### config.mk
export PLATFORM = ihp-sg13g2
export DESIGN_NAME = lsu_sequencer_flat
export DESIGN_NICKNAME = d
export VERILOG_FILES = /design/src/rtl/lsu_sequencer_if.sv /design/src/rtl/lsu_sequencer.sv /design/src/flat_wrapper.sv
export SDC_FILE = /design/constraint.sdc
export NUM_CORES = 1
export LEC_CHECK = 0
export ABC_AREA = 1
export BUFFER_PORTS_ARGS = -buffer_cell sg13g2_buf_4
export CORE_MARGIN = 25
export CORE_UTILIZATION = 40
export CTS_CLUSTER_DIAMETER = 50
export DETAILED_ROUTE_END_ITERATION = 12
export HOLD_SLACK_MARGIN = 0.08
export SLEW_MARGIN = 20
export SYNTH_ARGS = -nofsm -noshare
export SYNTH_HDL_FRONTEND = slang
export SYNTH_SLANG_ARGS = --single-unit
### constraint.sdc
create_clock -name clk -period 2.3 [get_ports clk]
set_input_delay 0.46 -clock clk [delete_from_list [all_inputs] [get_ports clk]]
set_output_delay 0.46 -clock clk [all_outputs]
set_load 0.02 [all_outputs]
### src/rtl/lsu_sequencer_if.sv
// Load/store sequencer bus bundle: CPU request/response channel plus the memory data port.
// Handshake: a request transfers on a posedge where req_valid && req_ready; resp_valid is a
// single-cycle pulse with no backpressure, and the memory side has no handshake at all.
interface lsu_sequencer_if;
  logic        req_valid;
  logic        req_ready;
  logic        req_we;
  logic [2:0]  req_op;
  logic [31:0] req_addr;
  logic [31:0] req_wdata;
  logic        resp_valid;
  logic [31:0] resp_rdata;
  logic        busy;
  logic        mem_we;
  logic [2:0]  mem_op;
  logic [31:0] mem_addr;
  logic [31:0] mem_wd;
  logic        mem_addrsrc;
  logic [31:0] mem_rd;

  // master is the environment (CPU datapath plus memory); slave is the sequencer
  modport master (
    output req_valid, req_we, req_op, req_addr, req_wdata, mem_rd,
    input  req_ready, resp_valid, resp_rdata, busy,
    input  mem_we, mem_op, mem_addr, mem_wd, mem_addrsrc
  );

  modport slave (
    input  req_valid, req_we, req_op, req_addr, req_wdata, mem_rd,
    output req_ready, resp_valid, resp_rdata, busy,
    output mem_we, mem_op, mem_addr, mem_wd, mem_addrsrc
  );
endinterface

### src/rtl/lsu_sequencer.sv
// Load/store sequencer: aligned accesses go out natively, misaligned ones become two word
// accesses (plus read-modify-write for stores); one response pulse per accepted request.
module lsu_sequencer (
  input  logic             clk,
  input  logic             reset_n,
  lsu_sequencer_if.slave   bus,
  output logic [2:0]       dbg_state
);

  typedef enum logic [2:0] {
    IDLE = 3'd0,
    ACC  = 3'd1,
    RD0  = 3'd2,
    RD1  = 3'd3,
    WR0  = 3'd4,
    WR1  = 3'd5,
    RESP = 3'd6
  } state_t;

  state_t      state, state_nx;
  logic        r_we, r_mis;
  logic [2:0]  r_op;
  logic [31:0] r_addr, r_wdata, w0, w1;
  logic        req_half, req_byte, req_mis, r_half;
  logic [2:0]  req_op_n;
  logic [5:0]  sh;
  logic [63:0] st_data, st_mask, merged;
  logic [31:0] ld_word, ld_result;
  logic [31:0] word0_addr, word1_addr;
  logic        we_raw, ready;
  logic [2:0]  op_o;
  logic [31:0] addr_o, wd_o;
  logic        addrsrc_o;

  assign req_half = (bus.req_op == 3'b010) || (bus.req_op == 3'b101);
  assign req_byte = (bus.req_op == 3'b001) || (bus.req_op == 3'b100);
  // Unlisted op codes are folded to word at accept time so later logic sees only legal codes.
  assign req_op_n = (req_half || req_byte) ? bus.req_op : 3'b011;
  assign req_mis  = req_byte ? 1'b0
                  : req_half ? (bus.req_addr[1:0] == 2'b11)
                  : (bus.req_addr[1:0] != 2'b00);

  assign r_half     = (r_op == 3'b010) || (r_op == 3'b101);
  assign sh         = {r_addr[1:0], 3'b000};
  assign word0_addr = {r_addr[31:2], 2'b00};
  assign word1_addr = {r_addr[31:2] + 30'd1, 2'b00};

  // {w1,w0} is the 8-byte window holding the misaligned datum at byte offset r_addr[1:0].
  assign st_data = {32'd0, r_wdata} << sh;
  assign st_mask = (r_half ? 64'h0000_0000_0000_ffff : 64'h0000_0000_ffff_ffff) << sh;
  assign merged  = ({w1, w0} & ~st_mask) | (st_data & st_mask);
  assign ld_word = 32'({w1, w0} >> sh);

  always_comb begin
    ld_result = ld_word;
    if (!r_mis)                ld_result = w0;
    else if (r_op == 3'b010)   ld_result = {{16{ld_word[15]}}, ld_word[15:0]};
    else if (r_op == 3'b101)   ld_result = {16'd0, ld_word[15:0]};
  end

  always_comb begin
    state_nx  = state;
    ready     = 1'b0;
    we_raw    = 1'b0;
    op_o      = 3'b000;
    addr_o    = 32'd0;
    wd_o      = 32'd0;
    addrsrc_o = 1'b1;
    case (state)
      IDLE: begin
        ready     = 1'b1;
        addrsrc_o = 1'b0;
        if (bus.req_valid) state_nx = req_mis ? RD0 : ACC;
      end
      ACC: begin
        op_o     = r_op;
        addr_o   = r_addr;
        wd_o     = r_wdata;
        we_raw   = r_we;
        state_nx = RESP;
      end
      RD0: begin
        op_o     = 3'b011;
        addr_o   = word0_addr;
        state_nx = RD1;
      end
      RD1: begin
        op_o     = 3'b011;
        addr_o   = word1_addr;
        state_nx = r_we ? WR0 : RESP;
      end
      WR0: begin
        op_o     = 3'b011;
        addr_o   = word0_addr;
        wd_o     = merged[31:0];
        we_raw   = 1'b1;
        state_nx = WR1;
      end
      WR1: begin
        op_o     = 3'b011;
        addr_o   = word1_addr;
        wd_o     = merged[63:32];
        we_raw   = 1'b1;
        state_nx = RESP;
      end
      RESP:    state_nx = IDLE;
      default: state_nx = IDLE;
    endcase
  end

  always_ff @(posedge clk) begin
    if (!reset_n) begin
      state          <= IDLE;
      r_we           <= 1'b0;
      r_mis          <= 1'b0;
      r_op           <= 3'b000;
      r_addr         <= 32'd0;
      r_wdata        <= 32'd0;
      w0             <= 32'd0;
      w1             <= 32'd0;
      bus.resp_valid <= 1'b0;
      bus.resp_rdata <= 32'd0;
    end else begin
      state          <= state_nx;
      bus.resp_valid <= (state == RESP);
      if (state == IDLE && bus.req_valid) begin
        r_we    <= bus.req_we;
        r_mis   <= req_mis;
        r_op    <= req_op_n;
        r_addr  <= bus.req_addr;
        r_wdata <= bus.req_wdata;
      end
      if ((state == ACC && !r_we) || state == RD0) w0 <= bus.mem_rd;
      if (state == RD1)                            w1 <= bus.mem_rd;
      if (state == RESP) bus.resp_rdata <= r_we ? 32'd0 : ld_result;
    end
  end

  // Gating with reset_n keeps a write from committing on the reset edge itself.
  assign bus.mem_we      = we_raw & reset_n;
  assign bus.mem_op      = op_o;
  assign bus.mem_addr    = addr_o;
  assign bus.mem_wd      = wd_o;
  assign bus.mem_addrsrc = addrsrc_o;
  assign bus.req_ready   = ready;
  assign bus.busy        = ~ready;
  assign dbg_state       = state;

endmodule

### src/flat_wrapper.sv
// flat-port wrapper written by rule: the top's interface ports become plain ports
module lsu_sequencer_flat 
  (clk, reset_n, dbg_state, bus_req_valid, bus_req_we, bus_req_op, bus_req_addr, bus_req_wdata, bus_mem_rd, bus_req_ready, bus_resp_valid, bus_resp_rdata, bus_busy, bus_mem_we, bus_mem_op, bus_mem_addr, bus_mem_wd, bus_mem_addrsrc);
  lsu_sequencer_if bus_i ();
  input  logic clk;
  input  logic reset_n;
  output logic [2:0] dbg_state;
  input wire logic [$bits(bus_i.req_valid)-1:0] bus_req_valid;
  input wire logic [$bits(bus_i.req_we)-1:0] bus_req_we;
  input wire logic [$bits(bus_i.req_op)-1:0] bus_req_op;
  input wire logic [$bits(bus_i.req_addr)-1:0] bus_req_addr;
  input wire logic [$bits(bus_i.req_wdata)-1:0] bus_req_wdata;
  input wire logic [$bits(bus_i.mem_rd)-1:0] bus_mem_rd;
  output wire logic [$bits(bus_i.req_ready)-1:0] bus_req_ready;
  output wire logic [$bits(bus_i.resp_valid)-1:0] bus_resp_valid;
  output wire logic [$bits(bus_i.resp_rdata)-1:0] bus_resp_rdata;
  output wire logic [$bits(bus_i.busy)-1:0] bus_busy;
  output wire logic [$bits(bus_i.mem_we)-1:0] bus_mem_we;
  output wire logic [$bits(bus_i.mem_op)-1:0] bus_mem_op;
  output wire logic [$bits(bus_i.mem_addr)-1:0] bus_mem_addr;
  output wire logic [$bits(bus_i.mem_wd)-1:0] bus_mem_wd;
  output wire logic [$bits(bus_i.mem_addrsrc)-1:0] bus_mem_addrsrc;
  assign bus_i.req_valid = bus_req_valid;
  assign bus_i.req_we = bus_req_we;
  assign bus_i.req_op = bus_req_op;
  assign bus_i.req_addr = bus_req_addr;
  assign bus_i.req_wdata = bus_req_wdata;
  assign bus_i.mem_rd = bus_mem_rd;
  assign bus_req_ready = bus_i.req_ready;
  assign bus_resp_valid = bus_i.resp_valid;
  assign bus_resp_rdata = bus_i.resp_rdata;
  assign bus_busy = bus_i.busy;
  assign bus_mem_we = bus_i.mem_we;
  assign bus_mem_op = bus_i.mem_op;
  assign bus_mem_addr = bus_i.mem_addr;
  assign bus_mem_wd = bus_i.mem_wd;
  assign bus_mem_addrsrc = bus_i.mem_addrsrc;
  lsu_sequencer u_core (.clk(clk), .reset_n(reset_n), .bus(bus_i), .dbg_state(dbg_state));
endmodule
==> metrics.yaml, run 1 <==
clock_network:
  insertion_delay_ns: 0.37
  clk_pin_slew_ns: 0.03
  cts_tree: "built"
  holdBufCountCts: 0
  cts_max_level: 5
  root_buffer: "buf_8"
  clock-sinks: 169
  numCtsBuffers: 49
  clockBufferDepth: 3
sta:
  worst_slack_ns: -0.466
  worst_pin_slew_ns: 0.573
  whs_ns: 0.249
  relSlewSlack_pct: 77.1
  hold_violations: 0
  final_max_slew_viol_count: 0
  layout_min_cycle_time_ns: 2.77
  tns_ns: -3.88
  setup_violations: 15
  fmax_ghz: 0.362
  fin_skew_ns: 0.0107
  drv_fanout: 1
  rsz0062_at_grt: "yes"
  period_share_pct: 120
worst_setup_path:
  cp.required_ns: 1.84
  cp_slowest_cell: "dfrbpq_1"
  slowest_delay_ns: 0.19
  crit_family: "simple AND/OR/NAND/NOR gates"
  cp.buffers_inverters: 2
  path_class: "reg -> out"
  critPathMostFrequentCell: "nor3_2"
  worstPathCellList: "nand2_2, nor3_2, nand4_1, nor3_2, nand4_1, nor3_2, nand4_1, nor3_2, nand4_1, buf_2, nor3_2, nand2_2, nand2_2, nand3_1, nand2_2, buf_8"
  r2r_setup_slack_ns: 0.53
  timing.rr.end: "u_core.bus.resp_rdata[31]"
  reg2reg_from: "u_core.r_addr[1]"
  worst-path-max-fanout: 4
  worstPathArrival_ns: 2.31
  start_kind: "register"
  endpoint_kind: "output pin"
  r2r_cells: 10
floorplanning:
  rows: 57
  io_pins: 210
  initial_core_util_pct: 40.4
  dieWidth_um: 267
  die_area_um2: 71300
  n_tap_cell: 0
  die_height_um: 267
  placeableCoreArea_um2: 46600
run_status:
  violations: "fanout limit, setup timing"
  outcome: "finished, violations left"
route:
  via_count: 11800
  wl_per_cell_um: 29.0
  drt_first_iter_violations: 849
  wl_mm: 57.8
  detail_route.first_pass.iterations: 4
  drc: 0
  via_per_inst: 5.91
  drt-metal2-wl_mm: 27.1
  wl_metal3_mm: 26.8
  ant_nets: 0
  metal4_length_mm: 3.84
synth:
  synthMuxAreaShare_pct: 0
  synth_largest_area_cell: "dfrbpq_1"
  ys_dominant_reg_cell: "dfrbpq_1"
  ys_ff_latch: 169
  ys_top_cells_by_area: "dfrbpq_1 (44%), o21ai_1 (15%), a21oi_1 (11%), nand2_1 (8.2%), inv_1 (5.1%)"
  synth_commonest_cells: "o21ai_1 (315), a21oi_1 (234), nand2_1 (212), inv_1 (176), dfrbpq_1 (169)"
  synth.most_common_cell: "o21ai_1"
  synth_cells: 1463
  yosysWarnings: 1
  synth_top_cell_area_share_pct: 43.9
  yosysUniqueCellTypes: 23
  synth_compound_area_share_pct: 29.5
  synth-simple-area-share_pct: 16.7
  syn_area_per_cell_um2: 12.9
  syn-cell-area_um2: 18800
  synth_comb_area_leader: "compound AO/OA/AOI/OAI gates"
  yosysSeqAreaShare_pct: 43.9
  synth_xor_area_share_pct: 0.0770
grt:
  grt_max_degree: 17
  grt-ovfl-total: 0
  grt_pass1_wl_mm: 84.0
  antenna_found_initial: 0
  grt.total_usage_pct: 10.3
  grt_pass1_vias: 11500
cells_and_area:
  utilization_pct: 54.9
  drive_gt1_share_pct: 17.3
  diodes: 0
  seq_area_um2: 8280
  syn2layout_area_growth_pct: 36.0
  num-fill-cells: 2789
  final_cell_area_um2: 25600
  fin_cells: 1992
  multi_input_area_um2: 8840
  nets: 2088
power_and_ir_drop:
  power_mw: 12.7
  peakVddDrop_v: 0.0362
  p_leak_nw: 1450
  powerDensity_nw_per_um2: 497
placement:
  post_dp_cell_area_um2: 23700
  place_hpwl_mm: 47.8
  place_inst: 1915
  place_congestion: 0.578
  port_buffers: 209
  dp_slack_ns: -0.0447
run:
  max_cap_viol_count: 0
min_path:
  hp-class: "in -> reg"
  whs_path_depth: 3
  holdCritStartpoint: "bus_mem_rd[31]"
  holdPathEnd: "u_core.w1[31]"
## routing by layer
metal | up-vias | global-route usage (%) | part of all wire [%]
Metal5 | - | 0.0239 | 0.12
Metal1 | 5940 | - | -
Metal2 | 5410 | 24.1 | 47
Metal3 | 415 | 17.0 | 46
Metal4 | 5 | 0.869 | 6.6
## sequential cells by signal, indices dropped and copies added (netlist names), 3 cells and up
name / count
u_core.r_addr: 32
u_core.bus.resp_rdata: 32
u_core.w0: 32
u_core.r_op: 3
u_core.dbg_state: 3
u_core.r_wdata: 32
u_core.w1: 32
## logic make-up (layout without fill, tap and decap cells)
kind of cell	count (synthesis)	after routing
compound gates	601	601
xor+xnor	1	1
buf+inv	295	656
flops	169	169
other cells	1	169
simple gates	396	396
## timing repair
item | 4_1_cts | 5_1_grt
pin swaps | 8 | 12
gates resized for setup | 22 | 43
hold endpoints to repair | 0 | 0
setup buffers | 13 | 10
setup endpoints to repair | 40 | 54
## tightest hold or removal path, delay by kind of cell
family / cells / cell delay [ns]
AOI/OAI and AO/OA: 1 / 0.04
buffers and inverters: 2 / 0.09
## layout make-up
type                       count  share of cell area (%)
multi-input combinational    998                    34.5
sequential                   169                    32.3
timing repair buffer         421                    18.5
clock buffer                  49                    5.87
tie                          169                    4.79
inverter                     177                    3.87
clock inverter                 9                   0.191
## power by group
group | internal [mW] | switching, mW | total [mW]
sequential | 4.94 | 0.349 | 5.29
combinational | 1.45 | 2.90 | 4.35
clock | 2.08 | 1.03 | 3.10
## worst max-delay path by stage
| stage | start | end | slack [ns] | depth (start not counted) |
|---|---|---|---|---|
| finish | u_core.r_addr[3] | bus_mem_addr[31] | -0.47 | 16 |
| global route | u_core.r_addr[3] | bus_mem_addr[31] | -0.65 | 16 |
| CTS | u_core.r_addr[3] | bus_mem_addr[31] | -0.43 | 16 |
| detailed placement | u_core.r_addr[4] | bus_mem_addr[31] | -0.04 | 15 |
| global placement | u_core.r_addr[4] | bus_mem_addr[31] | -0.003 | 15 |
| floorplan | u_core.r_addr[2] | bus_mem_addr[31] | -0.05 | 13 |
## cells in the final DEF (no fill, tap or decap), drive strengths merged, types with 7 or more instances in the layout
cell type / synthesis / final
tiehi: 1 / 169
a22oi: 44 / 44
dfrbpq: 169 / 169
nor2: 64 / 64
and2: 8 / 8
o21ai: 315 / 315
nand2: 215 / 215
inv: 177 / 186
a21oi: 234 / 234
nand3: 65 / 65
a21o: 7 / 7
nand2b: 18 / 18
buf: 118 / 470
nor3: 17 / 17
No activity file was read; power rests on OpenSTA's default activity.
==> run 2: changes to the inputs <==
--- a/config.mk
+++ b/config.mk
@@ -9,6 +9,7 @@
 export BUFFER_PORTS_ARGS = -buffer_cell sg13g2_buf_4
 export CORE_MARGIN = 25
 export CORE_UTILIZATION = 40
+export CTS_BUF_LIST = sg13g2_buf_2 sg13g2_buf_4 sg13g2_buf_8
 export CTS_CLUSTER_DIAMETER = 50
 export DETAILED_ROUTE_END_ITERATION = 12
 export HOLD_SLACK_MARGIN = 0.08
==> metrics.yaml, run 2 (synthesis results as in run 1) <==
sta:
  worst_pin_slew_ns: 0.587  # +0.0141 ns
  whs_ns: 0.304  # +0.0547 ns
  layout_min_cycle_time_ns: 2.70  # -0.0706 ns
  drv_fanout: 1  # unchanged
  rsz0062_at_grt: "yes"
  worst_slack_ns: -0.395  # +0.0706 ns
  fmax_ghz: 0.371  # +2.6%
  tns_ns: -2.88  # +0.993 ns
  final_max_slew_viol_count: 0  # unchanged
  hold_violations: 0  # unchanged
  setup_violations: 14  # -1
  relSlewSlack_pct: 76.6  # -0.56 points
  period_share_pct: 117  # -3.1 points
  fin_skew_ns: 0.0119  # +0.00124 ns
worst_setup_path:
  endpoint_kind: "output pin"
  worstPathArrival_ns: 2.24  # -0.07 ns
  reg2reg_from: "u_core.r_addr[1]"
  path_class: "reg -> out"
  startpoint: "u_core.r_addr[3]"
  start_kind: "register"
  worst-path-max-fanout: 4  # unchanged
  cp.required_ns: 1.84  # about the same
grt:
  grt_max_degree: 17  # unchanged
  grt.total_usage_pct: 10.3  # +0.022 points
  grt_pass1_vias: 11400  # -0.070%
  antenna_found_initial: 0  # unchanged
  grt_pass1_wl_mm: 84.1  # +0.15%
  metal3_usage_pct: 17.0  # +0.052 points
  metal2_usage_pct: 24.2  # +0.11 points
  busiest_layer: "Metal2"
  metal4_usage_pct: 0.827  # -0.042 points
  grt-ovfl-total: 0  # unchanged
floorplanning:
  die_area_um2: 71300  # unchanged
  die_height_um: 267  # unchanged
  rows: 57  # unchanged
  n_tap_cell: 0  # unchanged
  io_pins: 210  # unchanged
  dieWidth_um: 267  # unchanged
  initial_core_util_pct: 40.4  # unchanged
  placeableCoreArea_um2: 46600  # unchanged
clock_network:
  cts_max_level: 5  # unchanged
  clock-sinks: 169  # unchanged
  numCtsBuffers: 49  # unchanged
  root_buffer: "buf_8"
  clk_pin_slew_ns: 0.03  # about the same
  insertion_delay_ns: 0.31  # -0.06 ns
  holdBufCountCts: 0  # unchanged
  cts_tree: "built"
  clockBufferDepth: 3  # unchanged
power_and_ir_drop:
  clkPwrFrac_pct: 20.8  # -3.6 points
  p_int_mw: 7.94  # -6.2%
  powerDensity_nw_per_um2: 481  # -3.3%
  p_leak_nw: 1460  # +0.69%
  pwr-share-comb_pct: 35.7  # +1.6 points
  peakVddDrop_v: 0.0299  # -17%
  p_switching_mw: 4.18  # -2.4%
  power_frac_seq_pct: 43.6  # +2.1 points
  p_sw_share_pct: 34.5  # +0.88 points
route:
  drc: 0  # unchanged
  wl_mm: 57.7  # -0.19%
  ant_nets: 0  # unchanged
  drt_first_iter_violations: 930  # +9.5%
  detail_route.first_pass.iterations: 5  # +1
  wl_per_cell_um: 29.0  # -0.14%
  via_per_inst: 5.90  # -0.19%
  via_count: 11700  # -0.24%
cells_and_area:
  syn2layout_area_growth_pct: 33.8
  final_cell_mix: "o21ai_1 (315), a21oi_1 (230), buf_4 (210)"
  diodes: 0  # unchanged
  final_cell_area_um2: 25200  # -1.6%
  nets: 2087  # -0.048%
  utilization_pct: 54.1  # -0.89 points
  final_common_cell: "o21ai_1"
  drive_gt1_share_pct: 16.4  # -0.85 points
placement:
  place_hpwl_mm: 47.8  # unchanged
  port_buffers: 209  # unchanged
  post_dp_cell_area_um2: 23700  # unchanged
  dp_slack_ns: -0.0447  # unchanged
  place_congestion: 0.578  # unchanged
run_status:
  outcome: "finished, violations left"
  violations: "fanout limit, setup timing"
min_path:
  hp-class: "reg -> reg"
  holdCritStartpoint: "u_core.bus.resp_rdata[24]"
run:
  max_cap_viol_count: 0  # unchanged
## run 2: worst paths after layout
path / endpoint / depth (start not counted) / slack, ns
max: bus_mem_addr[31] / 16 / -0.40
min: u_core.bus.resp_rdata[24] / 2 / 0.30
max reg2reg: u_core.bus.resp_rdata[31] / 10 / 0.54
min reg2reg: u_core.bus.resp_rdata[24] / 2 / 0.30
## run 2: final cells by class
cell class	instances	area [um^2]
clock buffers	49	1160
clock inverters	9	49.0
fillers	2828	21400
inverters	177	985
multi-input cells	998	8820
flip-flops and latches	169	8280
tie cells	169	1230
repair buffers	420	4690
## run 2: routing by layer
metal | vias to the layer above | part of all wire, % | wire, um
Metal5 | - | 0.076 | 44
Metal4 | 5 | 6.6 | 3830
Metal3 | 419 | 46 | 26700
Metal2 | 5379 | 47 | 27100
Metal1 | 5939 | - | -
## run 2: worst max-delay path, stage by stage (launching register included)
cell	delay, ns
dfrbpq_1	0.19
nand2_2	0.07
nor3_2	0.09
nand4_1	0.16
nor3_2	0.11
nand4_1	0.17
nor3_2	0.11
nand4_1	0.18
nor3_2	0.12
nand4_1	0.13
buf_2	0.12
nor3_2	0.13
nand2_2	0.09
nand2_2	0.04
nand3_1	0.08
nand2_2	0.05
buf_8	0.08
## run 2: metrics by stage
step,cells,power [mW]
CTS,1985,12.0
global placement,1915,9.43
global route,1991,12.7
floorplan,1631,7.65
finish,1991,12.1
detailed placement,1915,9.50
## run 2: what timing repair did
| action | in CTS | in global routing |
|---|---|---|
| setup buffers | 13 | 9 |
| gates resized for setup | 17 | 31 |
| gates cloned | 0 | 0 |
| pin swaps | 8 | 8 |
| hold endpoints to repair | 0 | 0 |
| endpoints found under the setup margin | 22 | 48 |
## run 2: power groups by stage
| stage | sequential [mW] | combinational [mW] | clock (mW) |
|---|---|---|---|
| 3_5_place_dp | 5.31 | 4.19 | 0 |
| 4_1_cts | 5.28 | 4.22 | 2.53 |
| 6_report | 5.28 | 4.32 | 2.51 |
| 3_3_place_gp | 5.30 | 4.13 | 0 |
| 5_1_grt | 5.33 | 4.73 | 2.66 |
| 2_1_floorplan | 5.15 | 2.50 | 0 |
==> run 3: changes to the inputs <==
--- a/config.mk
+++ b/config.mk
@@ -7,12 +7,14 @@
 export LEC_CHECK = 0
 export ABC_AREA = 1
 export BUFFER_PORTS_ARGS = -buffer_cell sg13g2_buf_4
+export CORE_ASPECT_RATIO = 0.7
 export CORE_MARGIN = 25
 export CORE_UTILIZATION = 40
 export CTS_BUF_LIST = sg13g2_buf_2 sg13g2_buf_4 sg13g2_buf_8
 export CTS_CLUSTER_DIAMETER = 50
 export DETAILED_ROUTE_END_ITERATION = 12
 export HOLD_SLACK_MARGIN = 0.08
+export MAX_ROUTING_LAYER = Metal4
 export SLEW_MARGIN = 20
 export SYNTH_ARGS = -nofsm -noshare
 export SYNTH_HDL_FRONTEND = slang
==> metrics.yaml, run 3 (synthesis results as in run 1) <==
cells_and_area:
  nets: 2097  # +0.48%
  final_common_cell: "o21ai_1"
  final_cell_mix: "o21ai_1 (315), a21oi_1 (230), buf_4 (209)"
  fin_cells: 2001  # +0.50%
  drive_gt1_share_pct: 16.3  # -0.082 points
  syn2layout_area_growth_pct: 34.0
  diodes: 0  # unchanged
route:
  via_count: 11900  # +0.94%
  detail_route.first_pass.iterations: 6  # +1
  drt_first_iter_violations: 1006  # +8.2%
  ant_nets: 0  # unchanged
  wl_mm: 60.6  # +5.1%
  via_per_inst: 5.92  # +0.43%
  wl_per_cell_um: 30.3  # +4.5%
  drc: 0  # unchanged
  drt-metal2-wl_mm: 27.1  # -0.21%
  metal4_length_mm: 2.92  # -24%
  wl_metal3_mm: 30.7  # +15%
grt:
  antenna_found_initial: 0  # unchanged
  grt_max_degree: 17  # unchanged
  grt_pass1_vias: 11800  # +3.3%
  grt_pass1_wl_mm: 87.5  # +4.0%
  grt-ovfl-total: 0  # unchanged
  grt.total_usage_pct: 14.9  # +4.6 points
clock_network:
  clock-sinks: 169  # unchanged
  insertion_delay_ns: 0.32  # about the same
  cts_max_level: 5  # unchanged
  cts_tree: "built"
  clockBufferDepth: 3  # unchanged
  root_buffer: "buf_8"
  numCtsBuffers: 49  # unchanged
  clk_pin_slew_ns: 0.03  # about the same
sta:
  worst_slack_ns: -0.523  # -0.128 ns
  layout_min_cycle_time_ns: 2.82  # +0.128 ns
  fmax_ghz: 0.354  # -4.5%
  final_max_slew_viol_count: 0  # unchanged
  relSlewSlack_pct: 83.4  # +6.8 points
  worst_pin_slew_ns: 0.417  # -0.170 ns
  fin_skew_ns: 0.0114  # -0.000529 ns
  drv_fanout: 1  # unchanged
  rsz0062_at_grt: "yes"
  hold_violations: 0  # unchanged
  tns_ns: -4.71  # -1.82 ns
  whs_ns: 0.305  # +0.000931 ns
  setup_violations: 17  # +3
  period_share_pct: 123  # +5.6 points
placement:
  place_inst: 1918  # +0.16%
  port_buffers: 209  # unchanged
  place_hpwl_mm: 50.6  # +5.9%
  place_congestion: 0.724  # +25%
floorplanning:
  placeableCoreArea_um2: 46000  # -1.5%
  die_height_um: 232  # -13%
  die_area_um2: 71700  # +0.49%
  initial_core_util_pct: 41.0  # +0.60 points
  dieWidth_um: 309  # +16%
  rows: 47  # -18%
  n_tap_cell: 0  # unchanged
  io_pins: 210  # unchanged
worst_setup_path:
  cp.required_ns: 1.84  # about the same
  start_kind: "register"
  worstPathCellList: "nand2_2, nor3_2, nand4_1, nor3_2, nand4_1, buf_2, nor3_2, nand4_1, buf_2, nor3_2, nand4_1, buf_2, o21ai_1, nand3b_1, o21ai_1, buf_4"
  slowest_delay_ns: 0.19  # about the same
  path_class: "reg -> out"
  worstPathArrival_ns: 2.36  # +0.12 ns
  endpoint_kind: "output pin"
  cp_slowest_cell: "dfrbpq_2"
  worst-path-max-fanout: 3  # -1
run_status:
  outcome: "finished, violations left"
  violations: "fanout limit, setup timing"
power_and_ir_drop:
  p_leak_nw: 1420  # -2.3%
  peakVddDrop_v: 0.00888  # -70%
  power_mw: 12.2  # +0.97%
  powerDensity_nw_per_um2: 484  # +0.79%
run:
  max_cap_viol_count: 0  # unchanged
min_path:
  hp-class: "reg -> reg"
run 3: report_power, final:
group / internal, mW / switching [mW]
combinational: 1.43 / 2.99
sequential: 4.94 / 0.378
clock: 1.57 / 0.920
run 3: metal layers:
layer   vias to the layer above  part of all wire [%]  GRT usage, %
Metal4                        0                   4.8         0.542
Metal1                     5965                     -             -
Metal3                      494                    51          20.1
Metal5                        -                     0             -
Metal2                     5393                    45          22.9
run 3: per-stage QoR:
step	util [%]	instance area (um^2)	setup WS, ns
5_1_grt	55.0	25300	-0.736
2_1_floorplan	-	20100	-0.0484
4_1_cts	54.5	25000	-0.502
3_5_place_dp	51.6	23700	-0.174
6_report	55.0	25300	-0.523
3_3_place_gp	51.6	23700	-0.0339
run 3: worst paths after layout:
path                        startpoint                         to  slack (ns)  cells after the start
min          u_core.bus.resp_rdata[13]  u_core.bus.resp_rdata[13]        0.30                      2
min reg2reg  u_core.bus.resp_rdata[13]  u_core.bus.resp_rdata[13]        0.30                      2
max reg2reg           u_core.r_addr[0]  u_core.bus.resp_rdata[19]        0.51                     10
max                   u_core.r_addr[3]           bus_mem_addr[29]       -0.52                     16
run 3: layout make-up:
type	count	area [um^2]
Clock buffer	49	1160
Clock inverter	9	49.0
Fill cell	2724	20700
Inverter	177	980
Multi-Input combinational cell	998	8820
Sequential cell	169	8290
Tie cell	169	1230
Timing Repair Buffer	430	4740
run 3: what timing repair did:
item | in CTS | in global routing
resized for setup | 18 | 28
endpoints found under the setup margin | 31 | 51
pin swaps | 6 | 18
hold buffers | 0 | 0
setup buffers | 11 | 29
run 3: critical path, delay by kind of cell, from the launching register on:
| kind | cells | cell delay, ns |
|---|---|---|
| simple gates | 10 | 1.21 |
| buf+inv | 4 | 0.50 |
| flops | 1 | 0.19 |
| compound gates | 2 | 0.15 |
